This design was run with a modified .lib file in place of the original IHP SG13G2 PDK's. Gate delays, capacitances and power were changed (see the excerpt below), so these are not the results of the original IHP SG13G2. The PDK's .lef, .gds and wire RC files are unchanged.

$ cat src/rtl/overflow_flag_decoder.sv
// overflow_flag_decoder: receives the overflow-marked AXI stream through a
// 2-entry skid buffer, strips the overflow flag bit from each forwarded beat
// and keeps saturating statistics about accepted and flagged beats.
module overflow_flag_decoder #(
    parameter int DATA_WIDTH = 128,
    parameter int FLAG_BIT   = 31,
    parameter int CNT_WIDTH  = 32
) (
    input  logic                  aclk,
    input  logic                  areset,
    input  logic                  input_axis_tvalid,
    output logic                  input_axis_tready,
    input  logic [DATA_WIDTH-1:0] input_axis_tdata,
    output logic                  output_axis_tvalid,
    input  logic                  output_axis_tready,
    output logic [DATA_WIDTH-1:0] output_axis_tdata,
    input  logic                  clear_stats,
    output logic                  overflow_sticky,
    output logic [CNT_WIDTH-1:0]  overflow_count,
    output logic [CNT_WIDTH-1:0]  beat_count,
    output logic [CNT_WIDTH-1:0]  first_overflow_index
);

    localparam logic [DATA_WIDTH-1:0] FLAG_MASK =
        {{(DATA_WIDTH-1){1'b0}}, 1'b1} << FLAG_BIT;

    logic [1:0]            occ;
    logic [1:0]            occ_next;
    logic [DATA_WIDTH-1:0] head;
    logic [DATA_WIDTH-1:0] tail;
    logic                  ready;
    logic                  accept;
    logic                  pop;
    logic                  flagged;
    logic [DATA_WIDTH-1:0] stripped;

    logic [CNT_WIDTH-1:0]  beat_base;
    logic [CNT_WIDTH-1:0]  ovf_base;
    logic [CNT_WIDTH-1:0]  first_base;
    logic                  sticky_base;

    // Counter increment that holds at all-ones instead of wrapping.
    function automatic logic [CNT_WIDTH-1:0] sat_inc(input logic [CNT_WIDTH-1:0] v);
        return (&v) ? v : v + CNT_WIDTH'(1);
    endfunction

    assign input_axis_tready  = ready;
    assign output_axis_tvalid = (occ != 2'd0);
    assign output_axis_tdata  = head;

    assign accept   = input_axis_tvalid & ready;
    assign pop      = output_axis_tvalid & output_axis_tready;
    assign flagged  = input_axis_tdata[FLAG_BIT];
    assign stripped = input_axis_tdata & ~FLAG_MASK;

    // Next buffer occupancy from the accept/pop pair; both together leave it unchanged.
    always_comb begin
        occ_next = occ;
        case ({accept, pop})
            2'b10:   occ_next = occ + 2'd1;
            2'b01:   occ_next = occ - 2'd1;
            default: occ_next = occ;
        endcase
    end

    // Statistics as seen after an optional clear, so a clear and an accept in the same cycle compose.
    always_comb begin
        beat_base   = clear_stats ? '0   : beat_count;
        ovf_base    = clear_stats ? '0   : overflow_count;
        first_base  = clear_stats ? '0   : first_overflow_index;
        sticky_base = clear_stats ? 1'b0 : overflow_sticky;
    end

    // Occupancy, registered ready and the head entry that drives the output.
    always_ff @(posedge aclk) begin
        if (areset) begin
            occ   <= 2'd0;
            ready <= 1'b1;
            head  <= '0;
        end else begin
            occ   <= occ_next;
            ready <= (occ_next < 2'd2);
            if (pop) begin
                if (occ == 2'd2) begin
                    head <= tail;
                end else if (accept) begin
                    head <= stripped;
                end
            end else if (accept && (occ == 2'd0)) begin
                head <= stripped;
            end
        end
    end

    // Second entry: only written when a beat lands behind a head that stays put.
    always_ff @(posedge aclk) begin
        if (accept && (occ == 2'd1) && !pop) begin
            tail <= stripped;
        end
    end

    // Beat and overflow statistics, updated only on an accepted beat or a clear.
    always_ff @(posedge aclk) begin
        if (areset) begin
            beat_count           <= '0;
            overflow_count       <= '0;
            first_overflow_index <= '0;
            overflow_sticky      <= 1'b0;
        end else begin
            beat_count           <= beat_base;
            overflow_count       <= ovf_base;
            first_overflow_index <= first_base;
            overflow_sticky      <= sticky_base;
            if (accept) begin
                beat_count <= sat_inc(beat_base);
                if (flagged) begin
                    overflow_count  <= sat_inc(ovf_base);
                    overflow_sticky <= 1'b1;
                    if (!sticky_base) begin
                        first_overflow_index <= beat_base;
                    end
                end
            end
        end
    end

endmodule

$ cat config.mk
export PLATFORM = ihp-sg13g2
export DESIGN_NAME = overflow_flag_decoder
export DESIGN_NICKNAME = d
export VERILOG_FILES = /design/src/rtl/overflow_flag_decoder.sv
export SDC_FILE = /design/constraint.sdc
export NUM_CORES = 1
export LEC_CHECK = 0
export ABC_AREA = 0
export BUFFER_PORTS_ARGS = -buffer_cell sg13g2_buf_2
export CAP_MARGIN = 25
export CORE_UTILIZATION = 45
export DETAILED_ROUTE_END_ITERATION = 8
export GPL_ROUTABILITY_DRIVEN = 0
export HOLD_SLACK_MARGIN = 0.12
export LIB_FILES = /design/modified/sg13g2_stdcell_typ_1p20V_25C.lib
export PLACE_DENSITY = 0.68
export SLEW_MARGIN = 20
export SYNTH_ARGS = -nofsm -noshare
export SYNTH_HDL_FRONTEND = slang
export SYNTH_SLANG_ARGS = --single-unit
$ cat constraint.sdc
create_clock -name aclk -period 5.7 [get_ports aclk]
set_input_delay 1.14 -clock aclk [delete_from_list [all_inputs] [get_ports aclk]]
set_output_delay 1.14 -clock aclk [all_outputs]
set_load 0.02 [all_outputs]
$ cat ihp-sg13g2_excerpts/config.mk
# Some lines of ihp-sg13g2/config.mk
# A value set with ?= is a default, which the design's own settings replace.
export DONT_USE_CELLS += \
sg13g2_lgcp_1 \
sg13g2_sighold \
sg13g2_slgcp_1 \
sg13g2_dfrbp_2
export MIN_ROUTING_LAYER    ?= Metal2
export MAX_ROUTING_LAYER    ?= Metal5
$ cat ihp-sg13g2_excerpts/tech.lef
# Some lines of ihp-sg13g2/lef/sg13g2_tech.lef
LAYER Metal1
  TYPE ROUTING ;
  DIRECTION HORIZONTAL ;
  PITCH 0.42 ;
  WIDTH 0.16 ;
END Metal1
LAYER Metal2
  TYPE ROUTING ;
  DIRECTION VERTICAL ;
  PITCH 0.48 ;
  WIDTH 0.20 ;
END Metal2
LAYER Metal3
  TYPE ROUTING ;
  DIRECTION HORIZONTAL ;
  PITCH 0.42 ;
  WIDTH 0.20 ;
END Metal3
LAYER Metal4
  TYPE ROUTING ;
  DIRECTION VERTICAL ;
  PITCH 0.48 ;
  WIDTH 0.20 ;
END Metal4
LAYER Metal5
  TYPE ROUTING ;
  DIRECTION HORIZONTAL ;
  PITCH 0.42 ;
  WIDTH 0.20 ;
END Metal5
# Some lines of ihp-sg13g2/lef/sg13g2_stdcell.lef
SITE CoreSite
  CLASS CORE ;
  SIZE 0.48 BY 3.78 ;
END CoreSite
$ cat ihp-sg13g2_excerpts/setRC.tcl
# Some lines of ihp-sg13g2/setRC.tcl
# Resistance in kohm and capacitance in pF, per um of wire. Final timing uses extracted values instead.
set_layer_rc -layer Metal2 -resistance 2.53519E-03 -capacitance 1.69121E-04
set_layer_rc -layer Metal3 -resistance 1.54329E-03 -capacitance 1.82832E-04
set_layer_rc -layer Metal4 -resistance 6.31424E-04 -capacitance 1.66454E-04
set_layer_rc -layer Metal5 -resistance 6.84051E-04 -capacitance 8.57431E-05
set_wire_rc -signal -resistance 2.07259E-03 -capacitance 1.73072E-04
set_wire_rc -clock -resistance 2.48603E-03 -capacitance 1.44812E-04
$ cat ihp-sg13g2_excerpts/modified/cells.lib
/* Modified .lib (not the original IHP SG13G2 values) */
/* An excerpt, not the whole library; the values are the modified ones that the flow read. It holds,
   for a selection of cell families, the type with the most total area after synthesis of the first
   run. It also covers part of the worst setup path after layout of the first run. Delay tables are
   given for some arcs of that path, cut to the rows and columns near its slews and loads. Of an
   arc's conditions, only those that set its delay on the path are kept. Further tables are
   examples, with their first few index points only. Other cells, attributes and tables are omitted.
   */
/* /design/modified/sg13g2_stdcell_typ_1p20V_25C.lib (modified) */
library (sg13g2_stdcell_typ_1p20V_25C) {
  delay_model : table_lookup;
  capacitive_load_unit (1,pf);
  leakage_power_unit : "1pW";
  time_unit : "1ns";
  voltage_unit : "1V";
  input_threshold_pct_fall : 50;
  input_threshold_pct_rise : 50;
  nom_voltage : 1.2;
  output_threshold_pct_fall : 50;
  output_threshold_pct_rise : 50;
  slew_lower_threshold_pct_fall : 20;
  slew_lower_threshold_pct_rise : 20;
  slew_upper_threshold_pct_fall : 80;
  slew_upper_threshold_pct_rise : 80;
  power_lut_template (POWER_7x7ds1) {
    variable_1 : input_transition_time;
    variable_2 : total_output_net_capacitance;
  }
  lu_table_template (TIMING_DELAY_7x7ds1) {
    variable_1 : input_net_transition;
    variable_2 : total_output_net_capacitance;
  }
  power_lut_template (passive_POWER_7x1ds1) {
    variable_1 : input_transition_time;
  }
  cell (sg13g2_a21oi_1) {
    area : 9.072;
    cell_leakage_power : 98.4502;
    pin (Y) {
      direction : "output";
      function : "!((A1*A2)+B1)";
      timing () {
        related_pin : "A1";
        timing_sense : negative_unate;
        timing_type : combinational;
        cell_rise (TIMING_DELAY_7x7ds1) {
          index_1 ("0.0186, 0.0966");
          index_2 ("0.001, 0.0234, 0.039");
          values ( \
            "0.0586378, 0.223379, 0.33592", \
            "0.0908097, 0.263952, 0.377024" \
          );
        }
      }
    }
    pin (A1) {
      direction : "input";
      capacitance : 0.00277281;
      rise_capacitance : 0.00274705;
      fall_capacitance : 0.00279857;
    }
    pin (A2) {
      direction : "input";
      capacitance : 0.00280553;
      rise_capacitance : 0.00284815;
      fall_capacitance : 0.00276291;
    }
    pin (B1) {
      direction : "input";
      capacitance : 0.00264803;
      rise_capacitance : 0.0027129;
      fall_capacitance : 0.00258317;
    }
  }
  cell (sg13g2_and2_1) {
    area : 9.072;
    pin (X) {
      direction : "output";
      function : "(A*B)";
      timing () {
        related_pin : "A";
        timing_sense : positive_unate;
        timing_type : combinational;
        cell_rise (TIMING_DELAY_7x7ds1) {
          index_1 ("0.0186, 0.0966");
          index_2 ("0.001, 0.0234, 0.039, 0.0648");
          values ( \
            "0.0762421, 0.155344, 0.205603, 0.287976", \
            "0.11326, 0.193482, 0.243653, 0.326207" \
          );
        }
      }
    }
    pin (A) {
      direction : "input";
      capacitance : 0.00211032;
      rise_capacitance : 0.00211183;
      fall_capacitance : 0.00210881;
    }
    pin (B) {
      direction : "input";
      capacitance : 0.00210498;
      rise_capacitance : 0.00214928;
      fall_capacitance : 0.00206067;
    }
  }
  cell (sg13g2_and4_1) {
    area : 14.5152;
    cell_leakage_power : 176.214;
    pin (X) {
      direction : "output";
      function : "(A*B*C*D)";
    }
    pin (A) {
      direction : "input";
      capacitance : 0.00196691;
      rise_capacitance : 0.00195581;
      fall_capacitance : 0.00197801;
    }
    pin (B) {
      direction : "input";
      capacitance : 0.00207151;
      rise_capacitance : 0.00210012;
      fall_capacitance : 0.00204289;
    }
    pin (C) {
      direction : "input";
      capacitance : 0.00206769;
      rise_capacitance : 0.00210403;
      fall_capacitance : 0.00203135;
    }
    pin (D) {
      direction : "input";
      capacitance : 0.00207429;
      rise_capacitance : 0.00211847;
      fall_capacitance : 0.00203011;
    }
  }
  cell (sg13g2_buf_1) {
    area : 7.2576;
    cell_leakage_power : 136.793;
    pin (X) {
      direction : "output";
      function : "A";
    }
    pin (A) {
      direction : "input";
      capacitance : 0.00239919;
      rise_capacitance : 0.00243029;
      fall_capacitance : 0.00236809;
    }
  }
  cell (sg13g2_buf_2) {
    area : 9.072;
    pin (X) {
      direction : "output";
      function : "A";
      timing () {
        related_pin : "A";
        timing_sense : positive_unate;
        timing_type : combinational;
        cell_rise (TIMING_DELAY_7x7ds1) {
          index_1 ("0.0186, 0.0966");
          index_2 ("0.001, 0.0468");
          values ( \
            "0.0818597, 0.184255", \
            "0.136522, 0.240496" \
          );
        }
      }
    }
    pin (A) {
      direction : "input";
      capacitance : 0.00277642;
      rise_capacitance : 0.00282278;
      fall_capacitance : 0.00273005;
    }
  }
  cell (sg13g2_dfrbpq_1) {
    area : 48.9888;
    cell_leakage_power : 530.937;
    pin (Q) {
      direction : "output";
      function : "IQ";
      timing () {
        related_pin : "CLK";
        timing_sense : non_unate;
        timing_type : rising_edge;
        cell_rise (TIMING_DELAY_7x7ds1) {
          index_1 ("0.0186, 0.0966");
          index_2 ("0.001, 0.0234");
          values ( \
            "0.236031, 0.33455", \
            "0.292763, 0.39215" \
          );
        }
      }
    }
    pin (CLK) {
      direction : "input";
      capacitance : 0.00268659;
      rise_capacitance : 0.00288027;
      fall_capacitance : 0.00246063;
      internal_power () {
        rise_power (passive_POWER_7x1ds1) {
          index_1 ("0.0186, 0.0966");
          values ( \
            "0.00684902, 0.00660951" \
          );
        }
      }
    }
    pin (D) {
      direction : "input";
      capacitance : 0.00137703;
      rise_capacitance : 0.00136724;
      fall_capacitance : 0.00138683;
    }
    pin (RESET_B) {
      direction : "input";
      capacitance : 0.00493406;
      rise_capacitance : 0.00494369;
      fall_capacitance : 0.00492603;
    }
    ff (IQ,IQN) {
      clear : "RESET_B'";
      clocked_on : "CLK";
      next_state : "D";
    }
  }
  cell (sg13g2_inv_1) {
    area : 5.4432;
    cell_leakage_power : 37.8019;
    pin (Y) {
      direction : "output";
      function : "!(A)";
      timing () {
        related_pin : "A";
        timing_sense : negative_unate;
        timing_type : combinational;
        cell_rise (TIMING_DELAY_7x7ds1) {
          index_1 ("0.0186, 0.0966");
          index_2 ("0.001, 0.0234, 0.039");
          values ( \
            "0.0222099, 0.0916887, 0.138388", \
            "0.0430201, 0.137569, 0.186129" \
          );
        }
      }
    }
    pin (A) {
      direction : "input";
      capacitance : 0.00237998;
      rise_capacitance : 0.00242294;
      fall_capacitance : 0.00233704;
    }
  }
  cell (sg13g2_mux2_1) {
    area : 18.144;
    cell_leakage_power : 147.803;
    pin (X) {
      direction : "output";
      function : "(!S*A0)+(S*A1)";
      timing () {
        related_pin : "S";
        timing_sense : negative_unate;
        timing_type : combinational;
        when : "(A0 * !A1)";
        cell_fall (TIMING_DELAY_7x7ds1) {
          index_1 ("0.174, 0.3294, 0.6408");
          index_2 ("0.001, 0.0234");
          values ( \
            "0.262842, 0.352448", \
            "0.304344, 0.394078", \
            "0.365047, 0.454814" \
          );
        }
      }
      internal_power () {
        related_pin : "S";
        rise_power (POWER_7x7ds1) {
          index_1 ("0.0186, 0.0966, 0.174");
          index_2 ("0.001, 0.0234, 0.039");
          values ( \
            "0.00798756, 0.00832249, 0.00834669", \
            "0.00790718, 0.00822512, 0.00827651", \
            "0.00787972, 0.00813536, 0.00818957" \
          );
        }
      }
    }
    pin (A0) {
      direction : "input";
      capacitance : 0.00291958;
      rise_capacitance : 0.00296416;
      fall_capacitance : 0.00287498;
    }
    pin (A1) {
      direction : "input";
      capacitance : 0.00302884;
      rise_capacitance : 0.00307325;
      fall_capacitance : 0.00298444;
    }
    pin (S) {
      direction : "input";
      capacitance : 0.00530283;
      rise_capacitance : 0.00535142;
      fall_capacitance : 0.00525423;
    }
  }
  cell (sg13g2_nand2_1) {
    area : 7.2576;
    cell_leakage_power : 68.2463;
    pin (Y) {
      direction : "output";
      function : "!(A*B)";
    }
    pin (A) {
      direction : "input";
      capacitance : 0.0026262;
      rise_capacitance : 0.00266415;
      fall_capacitance : 0.00258824;
    }
    pin (B) {
      direction : "input";
      capacitance : 0.00271009;
      rise_capacitance : 0.00281739;
      fall_capacitance : 0.00260278;
    }
  }
  cell (sg13g2_nand3_1) {
    area : 9.072;
    pin (Y) {
      direction : "output";
      function : "!(A*B*C)";
      timing () {
        related_pin : "C";
        timing_sense : negative_unate;
        timing_type : combinational;
        cell_fall (TIMING_DELAY_7x7ds1) {
          index_1 ("0.0966, 0.174");
          index_2 ("0.001, 0.0234");
          values ( \
            "0.0795772, 0.214812", \
            "0.0958934, 0.240176" \
          );
        }
      }
    }
    pin (A) {
      direction : "input";
      capacitance : 0.00262059;
      rise_capacitance : 0.00265332;
      fall_capacitance : 0.00258786;
    }
    pin (B) {
      direction : "input";
      capacitance : 0.00273864;
      rise_capacitance : 0.00283457;
      fall_capacitance : 0.0026427;
    }
    pin (C) {
      direction : "input";
      capacitance : 0.00271104;
      rise_capacitance : 0.00282123;
      fall_capacitance : 0.00260086;
    }
  }
  cell (sg13g2_nor2_1) {
    area : 7.2576;
    cell_leakage_power : 49.7541;
    pin (Y) {
      direction : "output";
      function : "!(A+B)";
      timing () {
        related_pin : "B";
        timing_sense : negative_unate;
        timing_type : combinational;
        cell_rise (TIMING_DELAY_7x7ds1) {
          index_1 ("0.0186, 0.0966, 0.174");
          index_2 ("0.039, 0.0648");
          values ( \
            "0.232179, 0.365565", \
            "0.264043, 0.397942", \
            "0.295136, 0.428972" \
          );
        }
      }
      internal_power () {
        related_pin : "B";
        rise_power (POWER_7x7ds1) {
          index_1 ("0.0186, 0.0966, 0.174");
          index_2 ("0.001, 0.0234");
          values ( \
            "0.00169615, 0.0020134", \
            "0.00163281, 0.00182107", \
            "0.00174982, 0.00180427" \
          );
        }
      }
    }
    pin (A) {
      direction : "input";
      capacitance : 0.00249336;
      rise_capacitance : 0.00246999;
      fall_capacitance : 0.00251673;
    }
    pin (B) {
      direction : "input";
      capacitance : 0.00239363;
      rise_capacitance : 0.00245407;
      fall_capacitance : 0.00233318;
    }
  }
  cell (sg13g2_o21ai_1) {
    area : 9.072;
    cell_leakage_power : 126.64;
    pin (Y) {
      direction : "output";
      function : "!((A1+A2)*B1)";
      timing () {
        related_pin : "A1";
        timing_sense : negative_unate;
        timing_type : combinational;
        cell_rise (TIMING_DELAY_7x7ds1) {
          index_1 ("0.0186, 0.0966, 0.174");
          index_2 ("0.001, 0.0234");
          values ( \
            "0.0895676, 0.29966", \
            "0.127767, 0.343083", \
            "0.152605, 0.380245" \
          );
        }
      }
    }
    pin (A1) {
      direction : "input";
      capacitance : 0.00249495;
      rise_capacitance : 0.00256349;
      fall_capacitance : 0.0024264;
    }
    pin (A2) {
      direction : "input";
      capacitance : 0.00247204;
      rise_capacitance : 0.00261038;
      fall_capacitance : 0.00233371;
    }
    pin (B1) {
      direction : "input";
      capacitance : 0.00237513;
      rise_capacitance : 0.00244172;
      fall_capacitance : 0.00230853;
    }
  }
  cell (sg13g2_or4_1) {
    area : 14.5152;
    cell_leakage_power : 121.627;
    pin (X) {
      direction : "output";
      function : "(A+B+C+D)";
      timing () {
        related_pin : "A";
        timing_sense : positive_unate;
        timing_type : combinational;
        cell_rise (TIMING_DELAY_7x7ds1) {
          index_1 ("0.0186, 0.0966, 0.174");
          index_2 ("0.001, 0.0234");
          values ( \
            "0.083762, 0.170117", \
            "0.137181, 0.223346", \
            "0.174095, 0.261791" \
          );
        }
      }
    }
    pin (A) {
      direction : "input";
      capacitance : 0.00253609;
      rise_capacitance : 0.002549;
      fall_capacitance : 0.00252319;
    }
    pin (B) {
      direction : "input";
      capacitance : 0.00244721;
      rise_capacitance : 0.00248161;
      fall_capacitance : 0.00241282;
    }
    pin (C) {
      direction : "input";
      capacitance : 0.0024151;
      rise_capacitance : 0.00246506;
      fall_capacitance : 0.00236515;
    }
    pin (D) {
      direction : "input";
      capacitance : 0.00233464;
      rise_capacitance : 0.00243684;
      fall_capacitance : 0.00223245;
    }
  }
  cell (sg13g2_tiehi) {
    area : 7.2576;
    cell_leakage_power : 76.0666;
    pin (L_HI) {
      direction : "output";
      function : "1";
    }
  }
  cell (sg13g2_xor2_1) {
    area : 14.5152;
    cell_leakage_power : 151.55;
    pin (X) {
      direction : "output";
      function : "(A^B)";
      timing () {
        related_pin : "A";
        timing_sense : non_unate;
        timing_type : combinational;
        cell_rise (TIMING_DELAY_7x7ds1) {
          index_1 ("0.0186, 0.0966");
          index_2 ("0.001, 0.0234");
          values ( \
            "0.0675351, 0.219267", \
            "0.100441, 0.257332" \
          );
        }
      }
    }
    pin (A) {
      direction : "input";
      capacitance : 0.00419405;
      rise_capacitance : 0.00424396;
      fall_capacitance : 0.00414412;
    }
    pin (B) {
      direction : "input";
      capacitance : 0.003749;
      rise_capacitance : 0.00380824;
      fall_capacitance : 0.00368975;
    }
  }
}
The following results are with the modified .lib, not the original.
* The excerpt's cells in the synthesized netlist of the first run
Instances and area:
- dfrbpq_1 | number 354, area of all instances 17342.0 um^2
- mux2_1 | number 259, area of all instances 4699.3 um^2
- nor2_1 | number 277, area of all instances 2010.4 um^2
- nand2_1 | number 106, area of all instances 769.3 um^2
- a21oi_1 | number 67, area of all instances 607.8 um^2
- buf_1 | number 65, area of all instances 471.7 um^2
- buf_2 | number 48, area of all instances 435.5 um^2
- o21ai_1 | number 34, area of all instances 308.4 um^2
- xor2_1 | number 21, area of all instances 304.8 um^2
- nand3_1 | number 33, area of all instances 299.4 um^2
- and4_1 | number 9, area of all instances 130.6 um^2
- inv_1 | number 17, area of all instances 92.5 um^2
- and2_1 | number 10, area of all instances 90.7 um^2
- or4_1 | number 6, area of all instances 87.1 um^2
- tiehi | number 1, area of all instances 7.3 um^2
- types not in the excerpt (22) | number 279, area of all instances 3057.2 um^2
- total | number 1586, area of all instances 30714.0 um^2

* Worst setup path after layout of the first run, arc by arc
Extracted parasitics: loads include the wires, and delays are computed at the effective capacitance, not at the whole load.
Launch: path type in2reg, arrival at the input port 1.1400 ns
Arcs:
- buf_2 | arc A->X, edges rise->rise, wire delay to the input 0.0002 ns, input transition 0.0004 ns, output load 0.0256 pF, arc delay 0.1238 ns
- and2_1 | arc A->X, edges rise->rise, wire delay to the input 0.0004 ns, input transition 0.0892 ns, output load 0.0235 pF, arc delay 0.1901 ns
- nand3_1 | arc C->Y, edges rise->fall, wire delay to the input 0.0002 ns, input transition 0.1199 ns, output load 0.0066 pF, arc delay 0.1188 ns
- nor2_1 | arc B->Y, edges fall->rise, wire delay to the input 0.0000 ns, input transition 0.0937 ns, output load 0.0416 pF, arc delay 0.2752 ns
- buf_1 | arc A->X, edges rise->rise, wire delay to the input 0.0010 ns, input transition 0.3165 ns, output load 0.0526 pF, arc delay 0.4103 ns
- buf_1 | arc A->X, edges rise->rise, wire delay to the input 0.0006 ns, input transition 0.3202 ns, output load 0.0524 pF, arc delay 0.4106 ns
- buf_1 | arc A->X, edges rise->rise, wire delay to the input 0.0008 ns, input transition 0.3191 ns, output load 0.0571 pF, arc delay 0.4289 ns
- mux2_1 | arc S->X, edges rise->fall, wire delay to the input 0.0010 ns, input transition 0.3466 ns, output load 0.0037 pF, arc delay 0.3184 ns
End of the path: data arrival time 3.4204 ns, data required time 6.0418 ns, setup slack 2.6213 ns

The following results are with the modified .lib, not the original.
==> flow_summary.json, run 1 <==
{
  "outcome": "finished clean",
  "slew_headroom_pct": 74.2,
  "drive_above_1_share_pct": 17.9,
  "yosysSeqAreaShare_pct": 56.5,
  "final.setup_skew_ns": 0.00782,
  "finalCritPeriodShare_pct": 54.0,
  "synth.avg_cell_area_sq_um": 19.4,
  "yosys_most_used_dff": "dfrbpq_1",
  "wire_per_inst_um": 27.6,
  "synthDistinctLibCells": 37,
  "critPathMaxStageDelay_ns": 0.43,
  "clockRootBuffer": "buf_8",
  "rows": 68,
  "ys_ff_latch": 354,
  "grt_pass1_vias": 13700,
  "cts_max_path_buffers": 3,
  "use_metal4_pct": 0.141,
  "synth_comb_area_leader": "simple AND/OR/NAND/NOR gates",
  "fin_tns_setup_ns": 0,
  "drc": 0,
  "yosysTopAreaCell": "dfrbpq_1",
  "synth_xor_area_share_pct": 1.94,
  "cp_common_cell": "buf_1",
  "cp.buffers_inverters": 4,
  "cts_sinks": 354,
  "worstSetupEndpointType": "flip-flop",
  "n_antenna_cell": 0,
  "cp_max_fo": 8,
  "period_needed_ns": 3.08,
  "dieArea_sq_um": 87800,
  "synth_top_area_share_pct": 56.5,
  "cts_tree": "done",
  "fill_cells": 3532,
  "drv_fanout": 0,
  "area_growth_pct": 26.2,
  "drv_cap": 0,
  "num_vias": 12900,
  "synth_commonest_cells": "dfrbpq_1 (354), nor2_1 (277), mux2_1 (259)",
  "hold_buffers": 0,
  "design_area_sq_um": 38800,
  "vias_per_cell": 5.43,
  "grt_pass1_wl_um": 99500,
  "synth-warning-count": 1,
  "grt_use_total_pct": 9.56,
  "cts_repair_resize_count": 0,
  "ir_drop_v": 0.00151,
  "arrival_ns": 3.42,
  "drv_slew": 0,
  "htree_levels": 3,
  "synth_area_leaders": "dfrbpq_1 (56%), mux2_1 (15%), nor2_1 (6.5%)",
  "hold_viol": 0,
  "total_power_mw": 4.56,
  "netlist_area_sq_um": 30700,
  "numPortBuffers": 358,
  "seqCellArea_sq_um": 17300,
  "multi_input_area_sq_um": 12000,
  "nWellTaps": 0,
  "overflow": 0,
  "fp.coreArea_sq_um": 67000,
  "start_util_pct": 45.8,
  "synth-simple-area-share_pct": 18.5,
  "critPathLaunchType": "input pin",
  "crit_path_top_delay_cell": "buf_1",
  "cts_setup_buffers": 0,
  "rsz0062_at_grt": "false",
  "grt_max_degree": 9,
  "path_class": "in2reg",
  "synth_most_common_cell": "dfrbpq_1",
  "ant_nets": 0,
  "path_cells": "buf_2 -> and2_1 -> nand3_1 -> nor2_1 -> buf_1 -> buf_1 -> buf_1 -> mux2_1",
  "dr.pass1.iters": 4,
  "antenna_found_initial": 0,
  "worstMarginPinSlew_ns": 0.647,
  "clk_latency_ns": 0.53,
  "dp.final_hpwl_um": 52700,
  "worst_ep_required_time_ns": 6.04,
  "p_leak_nw": 2470,
  "synth.area.mux_share_pct": 15.3,
  "path_clk_slew_ns": 0.04,
  "placed_cell_area_sq_um": 36300,
  "fmax_mhz": 325,
  "metal3_usage_pct": 16.0,
  "setup_violations": 0,
  "synth-compound-area-share_pct": 3.27,
  "finalNetCount": 2503,
  "pin_count": 360,
  "grt-busiest-layer": "Metal2",
  "die_w_um": 296,
  "crit_family": "buffers and inverters",
  "die_h_um": 296,
  "hp-class": "reg2reg",
  "wl_um": 65500,
  "use_metal2_pct": 22.7,
  "cts_buffers": 54,
  "p_per_area_nw_per_um2": 118,
  "postSynthCellCount": 1586,
  "r2r_slack_ns": 2.96,
  "drt_iter0_drc": 596
}
==> through the flow <==
| stage | utilization [%] | hold slack [ns] | instances | setup WS [ns] |
|---|---|---|---|---|
| 2_1_floorplan | - | 0.450 | 1939 | 3.06 |
| 5_1_grt | 57.9 | 0.426 | 2372 | 2.45 |
| 3_5_place_dp | 54.2 | 0.390 | 2314 | 2.03 |
| 3_3_place_gp | 54.2 | 0.389 | 2314 | 2.13 |
| 4_1_cts | 57.9 | 0.409 | 2372 | 2.61 |
| 6_report | 57.9 | 0.409 | 2372 | 2.62 |
==> cells by family (layout without fill, tap and decap cells) <==
| family | count (synthesis) | count (layout) |
|---|---|---|
| compound gates | 108 | 108 |
| xor+xnor | 41 | 41 |
| buf+inv | 148 | 581 |
| flops | 354 | 354 |
| mux | 259 | 259 |
| other cells | 2 | 355 |
| simple gates | 674 | 674 |
==> area by class of cell <==
class,instances,area share (%)
clock buffer,58,6.28
timing repair buffer,506,11.2
inverter,17,0.239
sequential,354,44.7
multi-input combinational,1082,30.9
tie,355,6.65
==> registers in the layout (all words and copies together), names as in the netlist <==
name	cells
output_axis_tdata	127
tail	127
beat_count	32
first_overflow_index	32
overflow_count	32
occ	2
input_axis_tready	1
overflow_sticky	1
==> power by group <==
group / internal, mW / total [mW] / switching (mW)
clock: 0.825 / 1.56 / 0.733
sequential: 2.36 / 2.50 / 0.131
combinational: 0.223 / 0.505 / 0.282
==> metal layers <==
layer | wire, um | vias up | part of all wire, %
Metal1 | - | 6930 | -
Metal2 | 33900 | 5771 | 52
Metal3 | 30500 | 176 | 47
Metal4 | 1080 | 2 | 1.7
Metal5 | 8 | - | 0.012
==> worst min-delay path: cells and delay by family, from the launching register on <==
family | cells | cell delay, ns
DFF | 1 | 0.27
and+or+nand+nor | 2 | 0.10
==> path summary, 6_finish.rpt <==
| path | cells after the start | endpoint | startpoint |
|---|---|---|---|
| max | 8 | tail[53]$_DFFE_PP_ | input_axis_tvalid |
| min | 2 | output_axis_tdata[23]$_SDFFE_PP0P_ | output_axis_tdata[23]$_SDFFE_PP0P_ |
| max reg2reg | 7 | tail[53]$_DFFE_PP_ | input_axis_tready$_SDFF_PP1_ |
| min reg2reg | 2 | output_axis_tdata[23]$_SDFFE_PP0P_ | output_axis_tdata[23]$_SDFFE_PP0P_ |
==> placed cells by master (no fill, tap or decap), types with 5 or more instances in the layout <==
master / Yosys / layout
nor2_1: 277 / 277
mux2_1: 259 / 259
tiehi: 1 / 354
and4_1: 9 / 9
dfrbpq_1: 354 / 354
or4_1: 6 / 6
xor2_1: 21 / 21
o21ai_1: 34 / 34
nor3_1: 145 / 145
buf_1: 65 / 146
or2_1: 5 / 5
nand4_1: 27 / 27
nand3b_1: 9 / 9
nand2_1: 106 / 106
nand3_1: 33 / 33
or3_1: 5 / 5
buf_2: 48 / 359
nor4_1: 16 / 16
xnor2_1: 20 / 20
buf_16: 1 / 49
and2_1: 10 / 10
nor2b_1: 13 / 13
a21oi_1: 67 / 67
inv_1: 17 / 17
buf_8: 9 / 9
No activity file was read; power rests on OpenSTA's default activity.
==> run 2: changes to the inputs <==
--- a/config.mk
+++ b/config.mk
@@ -5,7 +5,7 @@
 export SDC_FILE = /design/constraint.sdc
 export NUM_CORES = 1
 export LEC_CHECK = 0
-export ABC_AREA = 0
+export ABC_AREA = 1
 export BUFFER_PORTS_ARGS = -buffer_cell sg13g2_buf_2
 export CAP_MARGIN = 25
 export CORE_UTILIZATION = 45
@@ -13,7 +13,7 @@
 export GPL_ROUTABILITY_DRIVEN = 0
 export HOLD_SLACK_MARGIN = 0.12
 export LIB_FILES = /design/modified/sg13g2_stdcell_typ_1p20V_25C.lib
-export PLACE_DENSITY = 0.68
+export PLACE_DENSITY = 0.69
 export SLEW_MARGIN = 20
 export SYNTH_ARGS = -nofsm -noshare
 export SYNTH_HDL_FRONTEND = slang
==> constraint.sdc (replaced) <==
create_clock -name aclk -period 3.2 [get_ports aclk]
set_input_delay 0.64 -clock aclk [delete_from_list [all_inputs] [get_ports aclk]]
set_output_delay 0.64 -clock aclk [all_outputs]
set_load 0.02 [all_outputs]
The following results are with the modified .lib, not the original.
==> run 2 against run 1 <==
Net effect: power is 79% higher; non-clock buffer count increased by 38; area after synthesis down 2.2%; utilization grew 1.6 points; highest routed layer unchanged; sequential share of layout area is essentially flat.
==> flow_summary.json, run 2 <==
{
  "outcome": "finished clean",
  "hold_buffers": 0,
  "synthDistinctLibCells": 31,
  "period_needed_ns": 2.29,
  "pwr-share-comb_pct": 11.3,
  "dp.final_hpwl_um": 55600,
  "overflow": 0,
  "synth-warning-count": 1,
  "nWellTaps": 0,
  "worst_ep_required_time_ns": 3.53,
  "most-common-layout-cells": "buf_2 (369), dfrbpq_1 (354), tiehi (354)",
  "p_clk_share_pct": 34.0,
  "seqCellArea_sq_um": 17300,
  "fin_tns_setup_ns": 0,
  "cts_setup_buffers": 0,
  "start_util_pct": 46.0,
  "numPortBuffers": 358,
  "cts_tree": "done",
  "pin_count": 360,
  "ys_ff_latch": 354,
  "drive_above_1_share_pct": 18.0,
  "num_vias": 14100,
  "grt_use_total_pct": 10.1,
  "clockRootBuffer": "buf_8",
  "grt_pass1_wl_um": 103000,
  "drc": 0,
  "p_seq_share_pct": 54.7,
  "path_cells": "nand2_2 -> nor3_2 -> nand3_1 -> nor3_2 -> nand2_2 -> nor3_1 -> nand2_1 -> nor2b_2 -> nand2_2 -> buf_1 -> a21oi_1",
  "netlist_area_sq_um": 30000,
  "postSynthCellCount": 1676,
  "rsz0062_at_grt": "false",
  "synth_commonest_cells": "dfrbpq_1 (354), a21oi_1 (224), inv_1 (214)",
  "rr_worst_depth": 11,
  "rows": 67,
  "drt_iter0_drc": 824,
  "multi_input_area_sq_um": 10600,
  "n_antenna_cell": 0,
  "yosys_most_used_dff": "dfrbpq_1",
  "ant_nets": 0,
  "wire_per_inst_um": 27.3,
  "cp_max_fo": 8,
  "final.setup_skew_ns": 0.0133,
  "grt_pass1_vias": 14700,
  "hold_path_startpoint": "input_axis_tdata[68]",
  "die_h_um": 293,
  "cts_buffers": 54,
  "arrival_ns": 2.62,
  "yosysTopAreaCell": "dfrbpq_1",
  "clk_latency_ns": 0.54,
  "p_leak_nw": 2340,
  "synth_area_leaders": "dfrbpq_1 (58%), mux2_1 (7.7%), a21oi_1 (6.8%)",
  "finalNetCount": 2642,
  "cts_sinks": 354,
  "worstSetupEndpointType": "flip-flop",
  "yosysSeqAreaShare_pct": 57.7,
  "p_per_area_nw_per_um2": 210,
  "synth.avg_cell_area_sq_um": 17.9,
  "path_clk_slew_ns": 0.04,
  "worstMarginPinSlew_ns": 0.430,
  "sw_frac_of_total_pct": 25.3,
  "antenna_found_initial": 0,
  "slew_headroom_pct": 82.9,
  "r2r_slack_ns": 0.91,
  "finalCritPeriodShare_pct": 71.5,
  "hp-class": "in2reg",
  "area_growth_pct": 29.1,
  "wl_um": 68500,
  "crit_path_top_delay_cell": "dfrbpq_1",
  "cts_repair_resize_count": 0,
  "cts_max_path_buffers": 3,
  "setup_violations": 0,
  "fp.coreArea_sq_um": 65300,
  "dr.pass1.iters": 4,
  "layout_commonest_cell": "buf_2",
  "synth_most_common_cell": "dfrbpq_1",
  "total_power_mw": 8.15,
  "intPower_mw": 6.08,
  "grt_max_degree": 9,
  "dieArea_sq_um": 86100,
  "synth_top_area_share_pct": 57.7,
  "ir_drop_v": 0.00317,
  "fill_cells": 3388,
  "htree_levels": 3,
  "drv_cap": 0,
  "cp_common_cell": "nand2_2",
  "critPathLaunchType": "flip-flop",
  "power_switching_mw": 2.06,
  "drv_slew": 0,
  "die_w_um": 293,
  "drv_fanout": 0,
  "critPathMaxStageDelay_ns": 0.37,
  "final_util_pct": 59.4,
  "rr_endpoint": "beat_count[8]$_SDFF_PP0_",
  "min_delay_worst_endpoint": "tail[68]$_DFFE_PP_",
  "fmax_mhz": 437,
  "path_class": "reg2reg",
  "vias_per_cell": 5.61,
  "worst_r2r_startpoint": "input_axis_tready$_SDFF_PP1_",
  "hold_viol": 0,
  "min_path_cells": 2
}
==> run 2: cell types whose count changed in the layout (fill, tap and decap cells not counted), moves of 22 or more <==
cell / delta
a21oi_1: +157
a221oi_1: +124
buf_1: +23
inv_1: +197
mux2_1: -131
nand2_1: +86
nor2_1: -165
nor3_1: -86
o21ai_1: -22
==> run 2: worst max path at each step <==
stage               cells past startpoint                         start  slack (ns)                             to
global placement                       11                   clear_stats        0.58  overflow_count[15]$_SDFF_PP0_
CTS                                    11  input_axis_tready$_SDFF_PP1_        0.95       beat_count[2]$_SDFF_PP0_
floorplan                               8            output_axis_tready        1.20            tail[100]$_DFFE_PP_
finish                                 11  input_axis_tready$_SDFF_PP1_        0.91       beat_count[8]$_SDFF_PP0_
detailed placement                     11                   clear_stats        0.44   overflow_count[9]$_SDFF_PP0_
global route                           11  input_axis_tready$_SDFF_PP1_        0.74       beat_count[8]$_SDFF_PP0_
==> run 2: through the flow <==
stage / cells / cell area [sq um] / setup slack, ns / hold slack (ns)
2_1_floorplan: 2029 / 32600 / 1.20 / 0.413
3_3_place_gp: 2453 / 36400 / 0.582 / 0.418
3_5_place_dp: 2453 / 36400 / 0.437 / 0.426
4_1_cts: 2511 / 38800 / 0.950 / 0.345
5_1_grt: 2511 / 38800 / 0.738 / 0.331
6_report: 2511 / 38800 / 0.913 / 0.392
==> run 2: kinds of logic (layout without fill, tap and decap cells) <==
| family | count (synthesis) | in the layout | share of synthesized area [%] |
|---|---|---|---|
| AOI/OAI and AO/OA | 366 | 366 | 13.4 |
| xor gates and xnor gates | 37 | 37 | 1.79 |
| DFF | 354 | 354 | 57.7 |
| and+or+nand+nor | 454 | 454 | 12.3 |
| muxes | 128 | 128 | 7.73 |
| buffers and inverters | 335 | 817 | 7.08 |
| other | 2 | 355 | 0.0483 |
==> run 2: metal layers <==
metal | wire length, um | part of all wire, % | global-route usage, %
Metal4 | 1890 | 2.8 | 0.139
Metal5 | 23 | 0.034 | 0
Metal2 | 34200 | 50 | 23.6
Metal3 | 32400 | 47 | 17.3
==> run 2: critical path: cells and delay by family, from the launching register on <==
family | cells | cell delay (ns)
AND/OR/NAND/NOR | 9 | 1.32
AO/OA/AOI/OAI | 1 | 0.13
flip-flops | 1 | 0.37
buffers and inverters | 1 | 0.24
==> run 2: cell type report <==
| type | count | area share [%] |
|---|---|---|
| flip-flops and latches | 354 | 44.7 |
| multi-input cells | 985 | 27.2 |
| repair buffers | 544 | 12.1 |
| tie cells | 355 | 6.64 |
| clock buffers | 58 | 6.28 |
| inverters | 215 | 3.05 |
==> run 2: power groups by stage <==
stage                     sequential, mW  combinational [mW]  clock, mW
after floorplan                     4.52               0.491          0
after global placement              4.49               0.885          0
after detailed placement            4.51               0.905          0
after CTS                           4.47               0.915       2.80
after global routing                4.51                1.02       2.96
final                               4.46               0.918       2.77
==> run 3: changes to the inputs <==
--- a/config.mk
+++ b/config.mk
@@ -5,7 +5,7 @@
 export SDC_FILE = /design/constraint.sdc
 export NUM_CORES = 1
 export LEC_CHECK = 0
-export ABC_AREA = 1
+export ABC_AREA = 0
 export BUFFER_PORTS_ARGS = -buffer_cell sg13g2_buf_2
 export CAP_MARGIN = 25
 export CORE_UTILIZATION = 45
@@ -13,7 +13,7 @@
 export GPL_ROUTABILITY_DRIVEN = 0
 export HOLD_SLACK_MARGIN = 0.12
 export LIB_FILES = /design/modified/sg13g2_stdcell_typ_1p20V_25C.lib
-export PLACE_DENSITY = 0.69
+export PLACE_DENSITY = 0.71
 export SLEW_MARGIN = 20
 export SYNTH_ARGS = -nofsm -noshare
 export SYNTH_HDL_FRONTEND = slang
==> constraint.sdc (replaced) <==
create_clock -name aclk -period 1.9 [get_ports aclk]
set_input_delay 0.38 -clock aclk [delete_from_list [all_inputs] [get_ports aclk]]
set_output_delay 0.38 -clock aclk [all_outputs]
set_load 0.02 [all_outputs]
The following results are with the modified .lib, not the original.
==> run 3 against run 2 <==
Net effect: via count increased by 0.41%; sequential share of layout area decreased by 4.1 points; non-clock buffer count increased by 182; global-route usage about the same; clock-buffer cell count unchanged; power increased by 72%; critical path depth decreased by 3; combinational power increased by 96%; die area increased by 2.0%; critical endpoint is now beat_count[24]$_SDFF_PP0_; largest power group unchanged.
==> flow_summary.json, run 3 (synthesis results as in run 1) <==
{
  "outcome": "finished clean",
  "design_area_sq_um": 42700,
  "vias_per_cell": 5.46,
  "start_util_pct": 45.8,
  "layout_commonest_cell": "buf_2",
  "setup_violations": 0,
  "cts_tree": "done",
  "arrival_ns": 2.18,
  "clockRootBuffer": "buf_8",
  "hp-class": "in2reg",
  "htree_levels": 3,
  "hold_viol": 0,
  "crit_end": "beat_count[24]$_SDFF_PP0_",
  "p_leak_nw": 2280,
  "placed_cell_area_sq_um": 38200,
  "pin_count": 360,
  "finalCritPeriodShare_pct": 95.8,
  "pwr-share-comb_pct": 12.8,
  "power_switching_mw": 3.56,
  "worstMarginPinSlew_ns": 0.328,
  "dp.final_hpwl_um": 54500,
  "period_needed_ns": 1.82,
  "critPathLaunchType": "flip-flop",
  "drt_iter0_drc": 752,
  "final.setup_skew_ns": 0.0191,
  "worstSetupEndpointType": "flip-flop",
  "rr_worst_depth": 8,
  "cts_buffers": 54,
  "drc": 0,
  "wire_per_inst_um": 27.0,
  "num_vias": 14200,
  "dr.pass1.iters": 5,
  "cts_sinks": 354,
  "fp.coreArea_sq_um": 67000,
  "total_power_mw": 14.0,
  "rows": 68,
  "ir_drop_v": 0.00454,
  "r2r_slack_ns": 0.08,
  "grt_use_total_pct": 10.1,
  "grt_pass1_wl_um": 106000,
  "die_h_um": 296,
  "drive_above_1_share_pct": 21.1,
  "nWellTaps": 0,
  "drv_cap": 0,
  "overflow": 0,
  "most-common-layout-cells": "buf_2 (400), tiehi (354), dfrbpq_1 (349)",
  "path_class": "reg2reg",
  "area_growth_pct": 39.0,
  "wl_um": 70000,
  "path_clk_slew_ns": 0.04,
  "crit_path_start": "input_axis_tready$_SDFF_PP1_",
  "p_seq_share_pct": 53.5,
  "drv_fanout": 0,
  "cts_max_path_buffers": 3,
  "cp_max_fo": 5,
  "antenna_found_initial": 0,
  "p_per_area_nw_per_um2": 328,
  "worst_r2r_startpoint": "input_axis_tready$_SDFF_PP1_",
  "dieArea_sq_um": 87800,
  "drv_slew": 0,
  "rsz0062_at_grt": "true",
  "p_clk_share_pct": 33.6,
  "rr_endpoint": "beat_count[24]$_SDFF_PP0_",
  "grt_pass1_vias": 15000,
  "n_antenna_cell": 0,
  "worst_ep_required_time_ns": 2.26,
  "sw_frac_of_total_pct": 25.4,
  "intPower_mw": 10.4,
  "grt_max_degree": 9,
  "fill_cells": 3159,
  "slew_headroom_pct": 86.9,
  "clk_latency_ns": 0.55,
  "fmax_mhz": 549,
  "finalNetCount": 2723,
  "numPortBuffers": 358,
  "ant_nets": 0,
  "die_w_um": 296
}
-- run 3: cell count changes in the layout (fill, tap and decap cells not counted), moves of 86 or more --
| cell | before | now |
|---|---|---|
| inv_1 | 214 | 17 |
| nor2_1 | 112 | 277 |
| a21oi_1 | 224 | 65 |
| mux2_1 | 128 | 259 |
| a221oi_1 | 127 | 3 |
| dlygate4sd3_1 | 0 | 121 |
| nand2_1 | 192 | 106 |
| nor3_1 | 59 | 145 |
-- run 3: layout make-up --
class	count	area, sq um	share of cell area, %
Sequential cell	354	17400	40.6
Timing Repair Buffer	726	8220	19.3
Inverter	17	92.5	0.217
Tie cell	355	2580	6.04
Multi-Input combinational cell	1082	12000	28.1
Clock buffer	58	2430	5.70
-- run 3: power groups by stage --
stage / registers [mW] / logic (mW) / clock network [mW]
global route: 7.57 / 1.99 / 5.03
finish: 7.49 / 1.80 / 4.70
detailed placement: 7.57 / 1.65 / 0
CTS: 7.49 / 1.77 / 4.74
floorplan: 7.57 / 0.871 / 0
global placement: 7.53 / 1.62 / 0
-- run 3: timing repair --
item                                    in CTS  in global routing
gates resized for setup                      3                 10
setup buffers                                2                  4
hold endpoints to repair                   110                 11
gates cloned                                 0                  0
endpoints found under the setup margin       8                 43
hold buffers                               110                 11
pin swaps                                    0                  5
-- run 3: critical path, cell delays in order (launching register included) --
cell      delay, ns
dfrbpq_2       0.31
buf_8          0.14
nand3_1        0.14
or3_1          0.27
buf_1          0.15
buf_1          0.12
nor4_2         0.19
mux2_1         0.29
nor2_1         0.05
-- run 3: layer usage --
layer	GRT usage, %	share of wire, %	vias up	wire length (um)
Metal3	16.3	44	329	31100
Metal5	0	0.024	-	17
Metal2	24.9	53	6452	37000
Metal1	-	-	7368	-
Metal4	0.252	2.8	3	1970
-- run 3: through the flow --
step	hold slack (ns)	instances	TNS [ns]	setup WS, ns	util (%)
finish	0.166	2592	0	0.0800	63.7
floorplan	0.450	1939	0	0.00101	-
global placement	0.389	2406	-0.175	-0.0201	56.9
detailed placement	0.392	2407	-4.90	-0.254	56.9
global route	0.123	2592	-0.0433	-0.0203	63.7
CTS	0.120	2577	0	0.0797	63.3
-- run 3: how the worst min path moves through the flow --
stage | start | to | slack (ns) | cells past startpoint
final | input_axis_tdata[11] | tail[11]$_DFFE_PP_ | 0.17 | 2
after global placement | output_axis_tdata[7]$_SDFFE_PP0P_ | output_axis_tdata[7]$_SDFFE_PP0P_ | 0.39 | 2
after floorplan | tail[100]$_DFFE_PP_ | tail[100]$_DFFE_PP_ | 0.45 | 1
after detailed placement | output_axis_tdata[39]$_SDFFE_PP0P_ | output_axis_tdata[39]$_SDFFE_PP0P_ | 0.39 | 2
after global routing | input_axis_tdata[106] | tail[106]$_DFFE_PP_ | 0.12 | 2
after CTS | input_axis_tdata[34] | tail[34]$_DFFE_PP_ | 0.12 | 2
